### src/rtl/aurora_bus_engine.sv
// aurora_bus_engine: round-robin burst engine for the parallel cPCI/DSP bus.
// Arbitrates W1/W2/R1/R2 requests and moves fixed-length bursts between local TX/RX streams and the bus.
module aurora_bus_engine #(
   parameter int BURST_LEN   = 256,
   parameter int ACK_TIMEOUT = 1024
) (
   input  logic        clk_in,
   input  logic        rst,
   input  logic        req_w_in_1,
   input  logic        req_w_in_2,
   input  logic        req_r_in_1,
   input  logic        req_r_in_2,
   input  logic        ack_in,
   input  logic        s_rdy_in,
   input  logic        abort_in,
   input  logic [31:0] adi_in,
   output logic [31:0] ado_in,
   output logic        ad_enable_in,
   output logic        we_in,
   output logic        stb_in,
   output logic        m_rdy_in,
   input  logic [31:0] tx_data_1,
   input  logic [31:0] tx_data_2,
   input  logic        tx_valid_1,
   input  logic        tx_valid_2,
   output logic        tx_ready_1,
   output logic        tx_ready_2,
   output logic [31:0] rx_data,
   output logic        rx_chan,
   output logic        rx_valid,
   input  logic        rx_ready,
   output logic        busy,
   output logic        burst_done,
   output logic        err_abort,
   output logic        err_timeout
);
   localparam int TW = ACK_TIMEOUT > 1 ? $clog2(ACK_TIMEOUT) : 1;
   typedef enum logic [2:0] {IDLE, ADDR, WAIT_ACK, TURN, WDATA, RDATA, DONE, ERR} state_t;
   state_t state;
   logic [3:0] req;
   logic [1:0] code, ptr, gnt;
   logic gnt_ok, wdata, rdata, xfer, last;
   logic ad_en, stb, we, bsy, done, e_ab, e_to;
   logic [15:0] cnt;
   logic [TW-1:0] to_cnt;
   logic [31:0] addr_word;
   assign req = {req_r_in_2, req_r_in_1, req_w_in_2, req_w_in_1};
   assign wdata = state == WDATA;
   assign rdata = state == RDATA;
   assign m_rdy_in = wdata ? (code[0] ? tx_valid_2 : tx_valid_1) : rdata & rx_ready;
   assign xfer = m_rdy_in & s_rdy_in & ~abort_in;
   assign last = cnt == 16'(BURST_LEN - 1);
   assign ado_in = wdata ? (code[0] ? tx_data_2 : tx_data_1) : ad_en ? addr_word : '0;
   assign ad_enable_in = ad_en;
   assign we_in = we;
   assign stb_in = stb;
   assign busy = bsy;
   assign burst_done = done;
   assign err_abort = e_ab;
   assign err_timeout = e_to;
   assign tx_ready_1 = wdata & xfer & ~code[0];
   assign tx_ready_2 = wdata & xfer & code[0];
   assign rx_valid = rdata & xfer;
   assign rx_data = rx_valid ? adi_in : '0;
   assign rx_chan = rdata & code[0];
   // lowest offset from the round-robin pointer wins
   always_comb begin
      gnt_ok = 1'b0;
      gnt = ptr;
      for (int k = 3; k >= 0; k--)
         if (req[ptr + 2'(k)]) begin
            gnt_ok = 1'b1;
            gnt = ptr + 2'(k);
         end
   end
   always_ff @(posedge clk_in or posedge rst)
      if (rst) begin
         state <= IDLE;
         ptr <= '0;
         code <= '0;
         cnt <= '0;
         to_cnt <= '0;
         addr_word <= '0;
         ad_en <= 1'b0;
         stb <= 1'b0;
         we <= 1'b0;
         bsy <= 1'b0;
         done <= 1'b0;
         e_ab <= 1'b0;
         e_to <= 1'b0;
      end else begin
         stb <= 1'b0;
         done <= 1'b0;
         e_ab <= 1'b0;
         e_to <= 1'b0;
         // abort outranks ACK and completion in every post-address state
         if (abort_in && (state inside {WAIT_ACK, TURN, WDATA, RDATA})) begin
            state <= ERR;
            e_ab <= 1'b1;
            ad_en <= 1'b0;
            we <= 1'b0;
         end else
            case (state)
               IDLE:
                  if (gnt_ok) begin
                     state <= ADDR;
                     code <= gnt;
                     ptr <= gnt + 2'd1;
                     addr_word <= {gnt, 14'b0, 16'(BURST_LEN)};
                     stb <= 1'b1;
                     ad_en <= 1'b1;
                     we <= ~gnt[1];
                     bsy <= 1'b1;
                  end
               ADDR: begin
                  state <= WAIT_ACK;
                  ad_en <= we;
                  cnt <= '0;
                  to_cnt <= '0;
               end
               WAIT_ACK:
                  if (ack_in)
                     state <= we ? WDATA : TURN;
                  else if (to_cnt == TW'(ACK_TIMEOUT - 1)) begin
                     state <= ERR;
                     e_to <= 1'b1;
                     ad_en <= 1'b0;
                     we <= 1'b0;
                  end else
                     to_cnt <= to_cnt + 1'b1;
               TURN: state <= RDATA;
               WDATA, RDATA:
                  if (xfer) begin
                     cnt <= cnt + 16'd1;
                     if (last) begin
                        state <= DONE;
                        done <= 1'b1;
                        ad_en <= 1'b0;
                        we <= 1'b0;
                     end
                  end
               DONE, ERR: begin
                  state <= IDLE;
                  bsy <= 1'b0;
               end
               default: state <= IDLE;
            endcase
      end
endmodule

### config.mk
export PLATFORM = asap7
export DESIGN_NAME = aurora_bus_engine
export DESIGN_NICKNAME = d
export VERILOG_FILES = /design/src/rtl/aurora_bus_engine.sv
export SDC_FILE = /design/constraint.sdc
export NUM_CORES = 1
export LEC_CHECK = 0
export CORE_MARGIN = 1.5
export CORE_UTILIZATION = 64
export CORNER = BC
export DETAILED_ROUTE_END_ITERATION = 6
export DONT_BUFFER_PORTS = 1
export HOLD_SLACK_MARGIN = 5.0
export PLACE_DENSITY = 0.82
export SLEW_MARGIN = 15
export SYNTH_ARGS = -nofsm -noshare
export SYNTH_HDL_FRONTEND = slang
export SYNTH_SLANG_ARGS = --single-unit
### constraint.sdc
# times in ps, capacitances in fF
create_clock -name clk_in -period 276 [get_ports clk_in]
set_clock_uncertainty 15 [all_clocks]
set_input_delay 27.6 -clock clk_in [delete_from_list [all_inputs] [get_ports clk_in]]
set_output_delay 27.6 -clock clk_in [all_outputs]
set_load 1 [all_outputs]
# Word-level counts from Yosys, hierarchy flattened
# Cells that the tools add are included.
# totals
register_bits	42
latchBits	0
ramBits	0
mem_bits_ro	0
out_inout_bits	76
memories	0
# classes
addsub	6
multipliers	0
n_div	0
n_lt_le_gt_ge	4
n_eq_ne	19
n_shift	0
n_mux	58
bitwise	12
n_reduce_logical	17
# ops
operator	count
$mux 32	4
$pmux 16 s2	1
$mux 1	30
$mux 3	7
$mux 10	2
$pmux 10 s2	1
$pmux 3 s6	1
$add 16x1->16 const B	1
$eq 16x8->1 const B	1
$mux 16	1
$eq 3x3->1 const B	4
$lt 2x3->1 const B	4
$reduce_and 6->1	2
$add 10x1->10 const B	1
$eq 10x10->1 const B	1
$ne 3x3->1 const B	3
$reduce_and 3->1	3
$and 1x1->1	8
$bmux 1 s2	4
$mux 2	4
$ne 2x2->1 const B	4
$reduce_and 4->1	2
$reduce_bool 4->1	2
$eq 3x2->1 const B	2
other kinds (15)	23

# Depth between registers and ports, before layout
# Gate-level depths: netlist (run 1).
# depth
word_depth	11
ltp_mapped	8

# Worst setup path before layout (run 1)
# Ideal clock, no wire load.
# synth_timing
kind	register to register
from	register state[2]
to	register cnt[3]
arrival_ps	220.1
required_time_ps	246.4
slack_ps	26.3
stages_incl_launch_ff	8
path_buffers	2
synth_period_minus_slack_ps	249.7
cell_sequence	DFFASRHQNx1 -> BUFx2 -> OR4x1 -> OR3x1 -> BUFx6f -> OR4x1 -> XOR2x2 -> AND2x4
# synth_between
elab_chain_len	7
word_cells_on_any_way	17
cone_classes	6 x eq/ne; 2 x mux; 4 x bitwise; 5 x reduce/logical
# synth_lines
element	line	source
start: declaration	39	state_t state;
start signal: assignment	123	state <= we ? WDATA : TURN;
$eq 3x3->1	49, 97, 103	
$and 1x1->1	50	assign m_rdy_in = wdata ? (code[0] ? tx_valid_2 : tx_valid_1) : rdata & rx_ready;
$mux 1	50	
$and 1x1->1 (2 in series)	51	assign xfer = m_rdy_in & s_rdy_in & ~abort_in;
$ne 2x2->1 (no source line)	-	
$reduce_and 3->1 (no source line)	-	
end signal: assignment	134	cnt <= cnt + 16'd1;
end: declaration	44	logic [15:0] cnt;
# Several ways; a longest one is shown, not always the timed one.
# A chain may end at the register's enable or synchronous reset.

# Worst setup path after layout (run 1)
# layout_timing
from	register state[0]
to	output port tx_ready_1
# layout_between
elab_chain_len	7
word_cells_on_any_way	8
cone_classes	2 x eq/ne; 1 x mux; 5 x bitwise
# layout_lines
element	line	source
$eq 3x3->1	49	assign rdata = state == RDATA;
$and 1x1->1	50	
$mux 1	50	
$and 1x1->1 (2 in series)	51	
$and 1x1->1 (*) (2 in series)	61	assign tx_ready_1 = wdata & xfer & ~code[0];
end: declaration	26	output logic tx_ready_1,
# Every way passes the cells marked *; elsewhere a longest branch is shown, timed or not.

==> metrics.md, run 1 <==
| Metric | Value |
|---|---|
| Status | complete, no violations |
| DRC Markers | 0 |
| CP required | 233 ps |
| 1st-pass router iterations | 2 |
| Root Buffer | BUFx2 |
| Initial Util | 66.3% |
| Setup TNS | 0 ps |
| First-pass GRT wire length | 1860 um |
| Pre-CTS setup slack | 15.6 ps |
| CORE AREA | between 70 and 80 um2 |
| Placed inst area | 50.4 um2 |
| Worst IR Drop VDD | a little over 6000 uV |
| Leading cell types by total area after synthesis | DFFASRHQNx1 33%, AND2x2 20%, AO21x1 8.3% |
| FP Rows | 31 |
| DIE AREA | 135 um2 |
| CTS tree | built |
| Seq/Total Area, Yosys | between 30% and 40% |
| MaxCap Viol Count | 0 |
| Startpoint Class | flop |
| Final core occ | 73.3% |
| Io pins | 184 |
| P&R area growth vs syn | 10.6% |
| CTS clk-pin slew, worst paths | 31 ps |
| Placer Congestion | roughly 0.53 |
| Vias in the first global route | 3390 |
| Die X | 11.6 um |
| CP Capture Type | output port |
| Post-route ant nets | 0 |
| Most area-hungry cell type in the Yosys netlist | DFFASRHQNx1 |
| Latest clock arrival within the worst-skew pair | 42 ps |
| Unrepaired setup endpoints after global routing | no |
| Drt initial violations | 102 |
| Final Max Slew Viols | 0 |
| HPWL Detailed | just over 1000 um |
| Grt ovf | 0 |
| Syn_area_per_cell | 0.120 um2 |
| WL M3 | 534 um |
| HP Class | primary input to flop |
| Static Leak | a little under 30 nW |
| Area share of the largest cell type after synthesis | 32.6% |
| Share of post-route cells with drive strength above 1 | ~40% |
| Max clock buf depth | 2 |
| Die Y | 11.6 um |
| Relative slew slack | around four fifths |
| M4 routed WL | 199 um |
| Worst slew pin tran | between 60 and 70 ps |
| Synth cell types | 32 |
| GRT Resource Usage Total | approximately a tenth |
| Achievable Freq | 3740 MHz |
| Routed M2 length | 410 um |
| Final min period | 267 ps |
| CP arrival | 225 ps |
| Final setup viols | 0 |
| CTS buffer count | 5 |
| Clk sinks | 41 |
| Synthesized flop and latch total | 41 |
| Drt total wl | 1250 um |
| Largest net degree at the start of global routing | 35 |
| Ant. Diodes | 0 |
| Total Power | roughly 1.0 mW |
| Syn Inst Count | 397 |
| Critical Path Fanout Max | 10 |
| Fin crit share | between 90 and 100% |
| Synthesized cell area | approximately 48 um2 |
| CP Class | flop to output port |
| Layout net count | 560 |
| CTS H-Tree Depth | 2 |
| Routed length per instance | 2.43 um |
| Final hold violations | 0 |
| Syn. warnings | 1 |
| FILL cells | 399 |
| Detailed-route via count | 3820 |
| Fin area | 52.7 um2 |
| Drt via density | around 7.4 |
| P per Cell Area | between 15000 and 20000 nW/um2 |
| # port buffers | 0 |
| Worst Slack Setup Final | 8.68 ps |
## cell families after synthesis
family	count (synthesis)	share of synthesized area (%)
and+or+nand+nor	203	38.6
other	1	0.0918
AOI/OAI and AO/OA	83	17.8
buffers and inverters	58	7.13
DFF	41	32.6
xor gates and xnor gates	11	3.70
## worst paths after layout
path | startpoint | to | slack [ps] | depth (start not counted)
max | state[0]$_DFFE_PP0P_ | tx_ready_1 | 9 | 6
max reg2reg | state[0]$_DFFE_PP0P_ | cnt[10]$_DFFE_PP0P_ | 18 | 7
min | req_w_in_1 | addr_word[31]$_DFFE_PP0P_ | 8 | 4
min in group asynchronous | rst | cnt[2]$_DFFE_PP0P_ | 14 | 5
min reg2reg | addr_word[8]$_DFFE_PP0P_ | addr_word[8]$_DFFE_PP0P_ | 23 | 1
max in group asynchronous | rst | to_cnt[6]$_DFFE_PP0P_ | 208 | 5
## area by class of cell
| class | instances | area [um2] | share of cell area [%] |
|---|---|---|---|
| Inverter | 34 | 1.50 | 2.85 |
| Clock inverter | 3 | 0.262 | 0.498 |
| Timing Repair Buffer | 32 | 2.71 | 5.15 |
| Tie cell | 41 | 1.79 | 3.40 |
| Clock buffer | 5 | 0.365 | 0.692 |
| Tap cell | 62 | 1.81 | 3.43 |
| Sequential cell | 41 | 15.5 | 29.5 |
| Multi-Input combinational cell | 297 | 28.7 | 54.5 |
## metrics by stage
stage               std cells  hold slack, ps
finish                    515            7.64
CTS                       513            5.51
floorplan                 437            16.1
global placement          488            17.0
detailed placement        488            17.5
global route              515            5.55
## what timing repair did
item | 4_1_cts | 5_1_grt
hold buffers | 15 | 1
pin swaps | 1 | 0
resized for setup | 4 | 6
endpoints found under the setup margin | 52 | 63
setup buffers | 2 | 0
endpoints found under the hold margin | 31 | 1
cloned | 0 | 1
## Yosys cell counts
cell / instances
OR4x1: 17
OA31x2: 1
AO32x1: 3
AND2x4: 1
BUFx4f: 1
OA33x2: 1
OR2x2: 5
AO22x1: 2
AND3x1: 20
NAND2x1: 14
AND2x2: 108
TIEHIx1: 1
BUFx6f: 1
OA21x2: 4
DFFASRHQNx1: 41
OR5x1: 4
INVx1: 34
AO221x1: 1
XNOR2x2: 1
AOI21x1: 9
OR3x2: 1
XOR2x2: 10
AO21x1: 45
OR3x1: 18
NOR3x1: 1
BUFx2: 19
AND4x1: 5
BUFx3: 3
NAND3x1: 1
OAI21x1: 12
NOR2x1: 8
OA211x2: 5
## layer usage
metal	GRT usage, %	vias to the layer above	part of all wire (%)
M1	-	1399	-
M2	23.0	1926	33
M3	20.0	407	43
M4	4.67	88	16
M5	4.28	0	8.4
M6	0	0	0
M7	0	-	0
## worst max-delay path: stages (launching register included)
cell and delay, ps:
DFFASRHQNx1 53, NOR2x1 15, OR4x1 34, OR3x2 28, BUFx3 20, INVx2 10
AND3x1 22
## cells in the final DEF, fill, tap and decap left out, types with 3 or more instances in the layout
master       count
OA211x2          5
AND3x1          19
BUFx2           21
TIEHIx1         41
NAND2x1         14
AO32x1           3
AO21x1          45
XOR2x2          10
NOR2x1           8
OR2x2            5
AND2x2         108
AOI21x1          9
OA21x2           4
AND4x1           5
BUFx3           13
OAI21x1         12
OR5x1            4
OR4x1           17
DFFASRHQNx1     41
INVx1           33
OR3x1           17
## flip-flops by register name, indices dropped and copies added, names as in the netlist
name,count
ad_enable_in,1
addr_word,3
burst_done,1
busy,1
cnt,16
err_abort,1
err_timeout,1
ptr,2
state,3
stb_in,1
to_cnt,10
we_in,1
## where the power goes
group | internal [mW] | switching, mW
Clock | 0.0327 | 0.0828
Combinational | 0.324 | 0.345
Sequential | 0.212 | 0.0391
Total | 0.569 | 0.467
Power figures use the tool's default switching activity.
==> run 2, diff against run 1 <==
GPL_TIMING_DRIVEN = 0   (was default)
==> run 2 against run 1 <==
  * Utilization rose by 5.2 points
  * First-iteration DRC count down 34%
  * Flip-flop and latch count is the same
  * Global-route usage grew 0.077 points
  * Clock power rose by 18%
  * Worst hold slack got worse by 1.1 ps
  * Largest power group unchanged
==> metrics.md, run 2 (same netlist as run 1, synthesis figures left out) <==
| Metric | Value |
|---|---|
| Placer Congestion | 0.547 |
| P per Cell Area | 20000 nW/um2 |
| CP cell instances | BUFx6f > NOR2x2 > OR4x1 > OR3x1 > BUFx6f > NOR2x2 > BUFx6f > AND2x2 |
| CP bufs+invs | 3 |
| Post-route ant nets | 0 |
| Commonest non-fill, non-tap cell in the layout | AND2x2 |
| Initial Util | between 60% and 70% |
| Max clock buf depth | 2 |
| 1st-pass router iterations | 2 |
| CP arrival | 231 ps |
| Layout net count | 583 |
| CP Capture Type | output port |
| Top reg by flops | cnt |
| Finished Layout Cells | approximately 540 |
| Placed insts | 499 |
| # port buffers | 0 |
| Drt total wl | 1280 um |
| HP Class | primary input to flop |
| Reg2Reg Setup Slack | 8 ps |
| MaxCap Viol Count | 0 |
| Routed length per instance | 2.38 um |
| First-pass GRT wire length | ~1900 um |
| Highest routed layer | M5 |
| Ant. Diodes | 0 |
| Routed M2 length | 428 um |
| Slowest cell on crit path | DFFASRHQNx1 |
| Startpoint Class | flop |
| CP Class | flop to output port |
| Critical Path Max Stage Delay | 46 ps |
| Final hold violations | 0 |
| Critical Path Fanout Max | 5 |
| DIE AREA | about 140 um2 |
| Worst r2r src | state[0]$_DFFE_PP0P_ |
| CP endpoint | rx_data[21] |
| FP Rows | 31 |
| Most frequent cells in the layout | 91 x AND2x2, 45 x AO21x1, 41 x DFFASRHQNx1, 41 x TIEHIx1, 34 x BUFx2 |
| Achievable Freq | 3650 MHz |
| Final min period | between 200 and 300 ps |
| CP required | between 200 and 250 ps |
| Final setup viols | 0 |
| CTS buffer count | 5 |
| Grt ovf | 0 |
| CORE AREA | 71.9 um2 |
| GRT Resource Usage Total | 10.6% |
| Largest net degree at the start of global routing | 42 |
| Worst r2r dst | cnt[3]$_DFFE_PP0P_ |
| CTS H-Tree Depth | 2 |
| Clk sinks | 41 |
| Relative slew slack | 83.6% |
| Setup TNS | 0 ps |
| Detailed-route via count | 3930 |
| HPWL Detailed | 1010 um |
| Top Registers | cnt (16), to_cnt (10) |
| CTS tree | built |
| Fin crit share | 99.3% |
| WL M3 | 529 um |
| Drt initial violations | 67 |
| CP delay by family, top | simple AND/OR/NAND/NOR gates |
| Crit path depth | 8 |
| CP startpoint | state[0]$_DFFE_PP0P_ |
| Latest clock arrival within the worst-skew pair | 42 ps |
| Root Buffer | BUFx2 |
| Unrepaired setup endpoints after global routing | yes |
| CTS clk-pin slew, worst paths | 31 ps |
| Final core occ | 78.5% |
| Final Max Slew Viols | 0 |
| Vias in the first global route | around 3500 |
| DRC Markers | 0 |
| FILL cells | 348 |
| Status | complete, no violations |
| P&R area growth vs syn | 18.3% |
| Worst slew pin tran | 52.3 ps |
| Die X | around 12 um |
| Static Leak | 33.5 nW |
| Most common cell on crit path | BUFx6f |
| Worst IR Drop VDD | 5570 uV |
| Drt via density | 7.30 |
| M4 routed WL | approximately 210 um |
| Io pins | 184 |
| R2R depth | 10 |
| Number of flip-flops in the largest register | 16 |
| Die Y | 11.6 um |
| Share of post-route cells with drive strength above 1 | 42.4% |
## run 2: repair_timing
| action | CTS | global route |
|---|---|---|
| endpoints found under the hold margin | 9 | 23 |
| hold buffers | 9 | 6 |
| cloned | 4 | 0 |
| setup buffers | 7 | 4 |
| pin swaps | 2 | 19 |
| resized for setup | 20 | 18 |
| endpoints found under the setup margin | 65 | 64 |
## run 2: how the worst min path moves through the flow
stage | startpoint | endpoint | depth (start not counted)
floorplan | ack_in | err_timeout$_DFF_PP0_ | 2
global placement | ack_in | err_timeout$_DFF_PP0_ | 2
detailed placement | ack_in | err_timeout$_DFF_PP0_ | 2
CTS | req_w_in_2 | addr_word[31]$_DFFE_PP0P_ | 4
global route | ack_in | to_cnt[3]$_DFFE_PP0P_ | 4
finish | req_w_in_2 | ptr[0]$_DFFE_PP0P_ | 5
## run 2: per-stage QoR
step	area [um2]	setup slack (ps)	power [mW]	hold WS, ps
after floorplan	49.4	26.3	0.868	16.1
after global placement	51.2	13.8	0.925	17.4
after detailed placement	51.2	13.8	0.933	17.3
after CTS	54.2	0.688	1.11	5.22
after global routing	56.4	-7.17	1.18	5.69
final	56.4	1.94	1.13	6.51
## run 2: final cells by class
type                    instances  area, um2  area share [%]
well taps                      62       1.81            3.21
repair buffers                 31       2.93            5.20
flip-flops and latches         41       15.5            27.6
inverters                      34       1.50            2.66
tie cells                      41       1.79            3.18
multi-input cells             298       29.9            53.0
plain buffers                  23       2.16            3.83
clock buffers                   6      0.598            1.06
clock inverters                 2      0.190           0.336
## run 2: per-layer routing
layer / vias up / global-route usage, %
M7: - / 0
M5: 0 / 5.06
M6: 0 / 0
M2: 2001 / 23.4
M1: 1446 / -
M4: 84 / 4.20
M3: 399 / 19.8
## run 2: worst register-to-register path: stages (launching register included)
cell and delay [ps]:
DFFASRHQNx1 46, BUFx6f 15, NOR2x2 8, OR4x1 29
OR3x1 27, BUFx6f 17, BUFx3 14, BUFx3 14
OR4x1 31, XOR2x2 29, AND2x4 13
## run 2: where the power goes
part           total (mW)  internal, mW  switching (mW)
clock               0.136        0.0550          0.0810
sequential          0.248         0.212          0.0351
combinational       0.747         0.376           0.371
total                1.13         0.643           0.487
==> run 3, diff against run 2 <==
PLACE_DENSITY = 0.91   (was 0.82)
==> run 3 against run 2 <==
  * The run now ends with negative setup slack unresolved
  * Non-clock buffer count is 2 lower
  * Global-route usage rose by 0.52 points
  * Register-to-register slack got worse by 7 ps
  * Sequential power about the same
  * First-iteration DRC count rose by 46%
  * Largest cell class unchanged
  * Largest power group unchanged
==> metrics.md, run 3 (same netlist as run 1, synthesis figures left out) <==
| Metric | Value |
|---|---|
| Worst r2r src | state[2]$_DFFE_PP0P_ |
| Commonest non-fill, non-tap cell in the layout | AND2x2 |
| Final hold violations | 0 |
| CTS clk-pin slew, worst paths | between 20 and 30 ps |
| P per Cell Area | 20300 nW/um2 |
| Die X | 11.6 um |
| Top Registers | cnt (16), to_cnt (10) |
| 1st-pass router iterations | 4 |
| Worst slew pin tran | 251 ps |
| Critical Path Fanout Max | 6 |
| CORE AREA | a little over 70 um2 |
| Routed length per instance | 2.53 um |
| CP arrival | 235 ps |
| Drt via density | 7.63 |
| Status | finished, violations left |
| Grt ovf | 0 |
| DRC Markers | 0 |
| Placed inst area | approximately 50 um2 |
| Worst Slack Setup Final | -1.25 ps |
| Total Power | 1.14 mW |
| CTS buffer count | 5 |
| Seq. cell area | 15.5 um2 |
| Final setup viols | 10 |
| Reg2Reg Setup Slack | 1 ps |
| Detailed-route via count | 4089 |
| Most frequent cells in the layout | 92 x AND2x2, 45 x AO21x1, 41 x DFFASRHQNx1, 41 x TIEHIx1, 32 x INVx1 |
| Static Leak | 33.3 nW |
| Max clock buf depth | 2 |
| CP required | 233 ps |
| FP Rows | 31 |
| Layout net count | ~580 |
| Post-route ant nets | 0 |
| Relative slew slack | 21.5% |
| Vias in the first global route | 3648 |
| Latest clock arrival within the worst-skew pair | 41 ps |
| Startpoint Class | flop |
| Io pins | 184 |
| Worst IR Drop VDD | 5750 uV |
| CP startpoint | state[2]$_DFFE_PP0P_ |
| MaxCap Viol Count | 0 |
| Failing checks | negative setup slack |
| Top reg by flops | cnt |
| Final min period | 277 ps |
| R2R depth | 9 |
| Fin area | between 50 and 60 um2 |
| First-pass GRT wire length | approximately 2000 um |
| CTS tree | built |
| Share of post-route cells with drive strength above 1 | 42.4% |
| Fin crit share | 100% |
| CP Capture Type | output port |
| Initial Util | between 60% and 70% |
| Worst hold slack | about 8.2 ps |
| Number of flip-flops in the largest register | 16 |
| Final Max Slew Viols | 0 |
| Drt total wl | 1360 um |
| Drt initial violations | 98 |
| Worst r2r dst | cnt[3]$_DFFE_PP0P_ |
| Die Y | around 12 um |
| Achievable Freq | 3610 MHz |
| Root Buffer | BUFx2 |
| CP endpoint | rx_data[23] |
| HP Class | primary input to flop |
| CP Class | flop to output port |
| P&R area growth vs syn | 17.4% |
| Clk sinks | 41 |
| Setup TNS | -6.68 ps |
| Largest net degree at the start of global routing | 42 |
| GRT Resource Usage Total | 11.2% |
| FILL cells | 357 |
| DIE AREA | 135 um2 |
| CTS H-Tree Depth | 2 |
| Multi-input gate area | 29.8 um2 |
| HPWL Detailed | 1070 um |
| Unrepaired setup endpoints after global routing | yes |
| # port buffers | 0 |
| Ant. Diodes | 0 |
| Placer Congestion | 0.519 |
## run 3: how the worst min path moves through the flow
stage,start,end,slack (ps),cells after the start
6_report,req_r_in_1,addr_word[31]$_DFFE_PP0P_,8,4
5_1_grt,req_w_in_2,addr_word[31]$_DFFE_PP0P_,6,4
4_1_cts,ack_in,state[0]$_DFFE_PP0P_,6,4
3_5_place_dp,ack_in,err_timeout$_DFF_PP0_,18,2
3_3_place_gp,ack_in,err_timeout$_DFF_PP0_,18,2
2_1_floorplan,ack_in,err_timeout$_DFF_PP0_,16,2
## run 3: through the flow
stage               instances  setup slack [ps]  util (%)
detailed placement        499              12.3      71.3
global placement          499              15.1      71.3
finish                    536             -1.25      77.8
floorplan                 437              26.3         -
global route              536             -6.68      77.8
CTS                       529             0.462      75.6
## run 3: repair_timing
item | in CTS | in global routing
pin swaps | 2 | 18
setup buffers | 9 | 6
resized for setup | 20 | 22
hold buffers | 9 | 1
endpoints found under the setup margin | 38 | 31
hold endpoints to repair | 9 | 2
gates cloned | 4 | 0
## run 3: power by group
part           internal (mW)  leakage (nW)  switching, mW
sequential             0.213          4.31         0.0359
clock                 0.0454         0.484         0.0775
combinational          0.383          28.5          0.382
## run 3: routing by layer
| metal | wire, um | GRT usage (%) | vias up |
|---|---|---|---|
| M1 | - | - | 1442 |
| M2 | 432 | 23.0 | 2120 |
| M3 | 622 | 22.7 | 439 |
| M4 | 205 | 4.79 | 88 |
| M5 | 95 | 4.03 | 0 |
| M6 | 0 | 0 | 0 |
| M7 | 0 | 0 | - |
## run 3: area by class of cell
cell class              count  area share (%)
inverters                  34            2.71
plain buffers              24            4.09
well taps                  62            3.23
multi-input cells         298            53.3
clock inverters             2           0.287
clock buffers               6           0.964
flip-flops and latches     41            27.8
repair buffers             28            4.43
tie cells                  41            3.21
## run 3: critical path, cell delays in order (launching register included)
cell and delay (ps):
DFFASRHQNx1 50, BUFx6f 19, OR4x1 29, OR3x1 26, BUFx6f 17, NOR2x2 15
BUFx6f 18, AND2x2 16
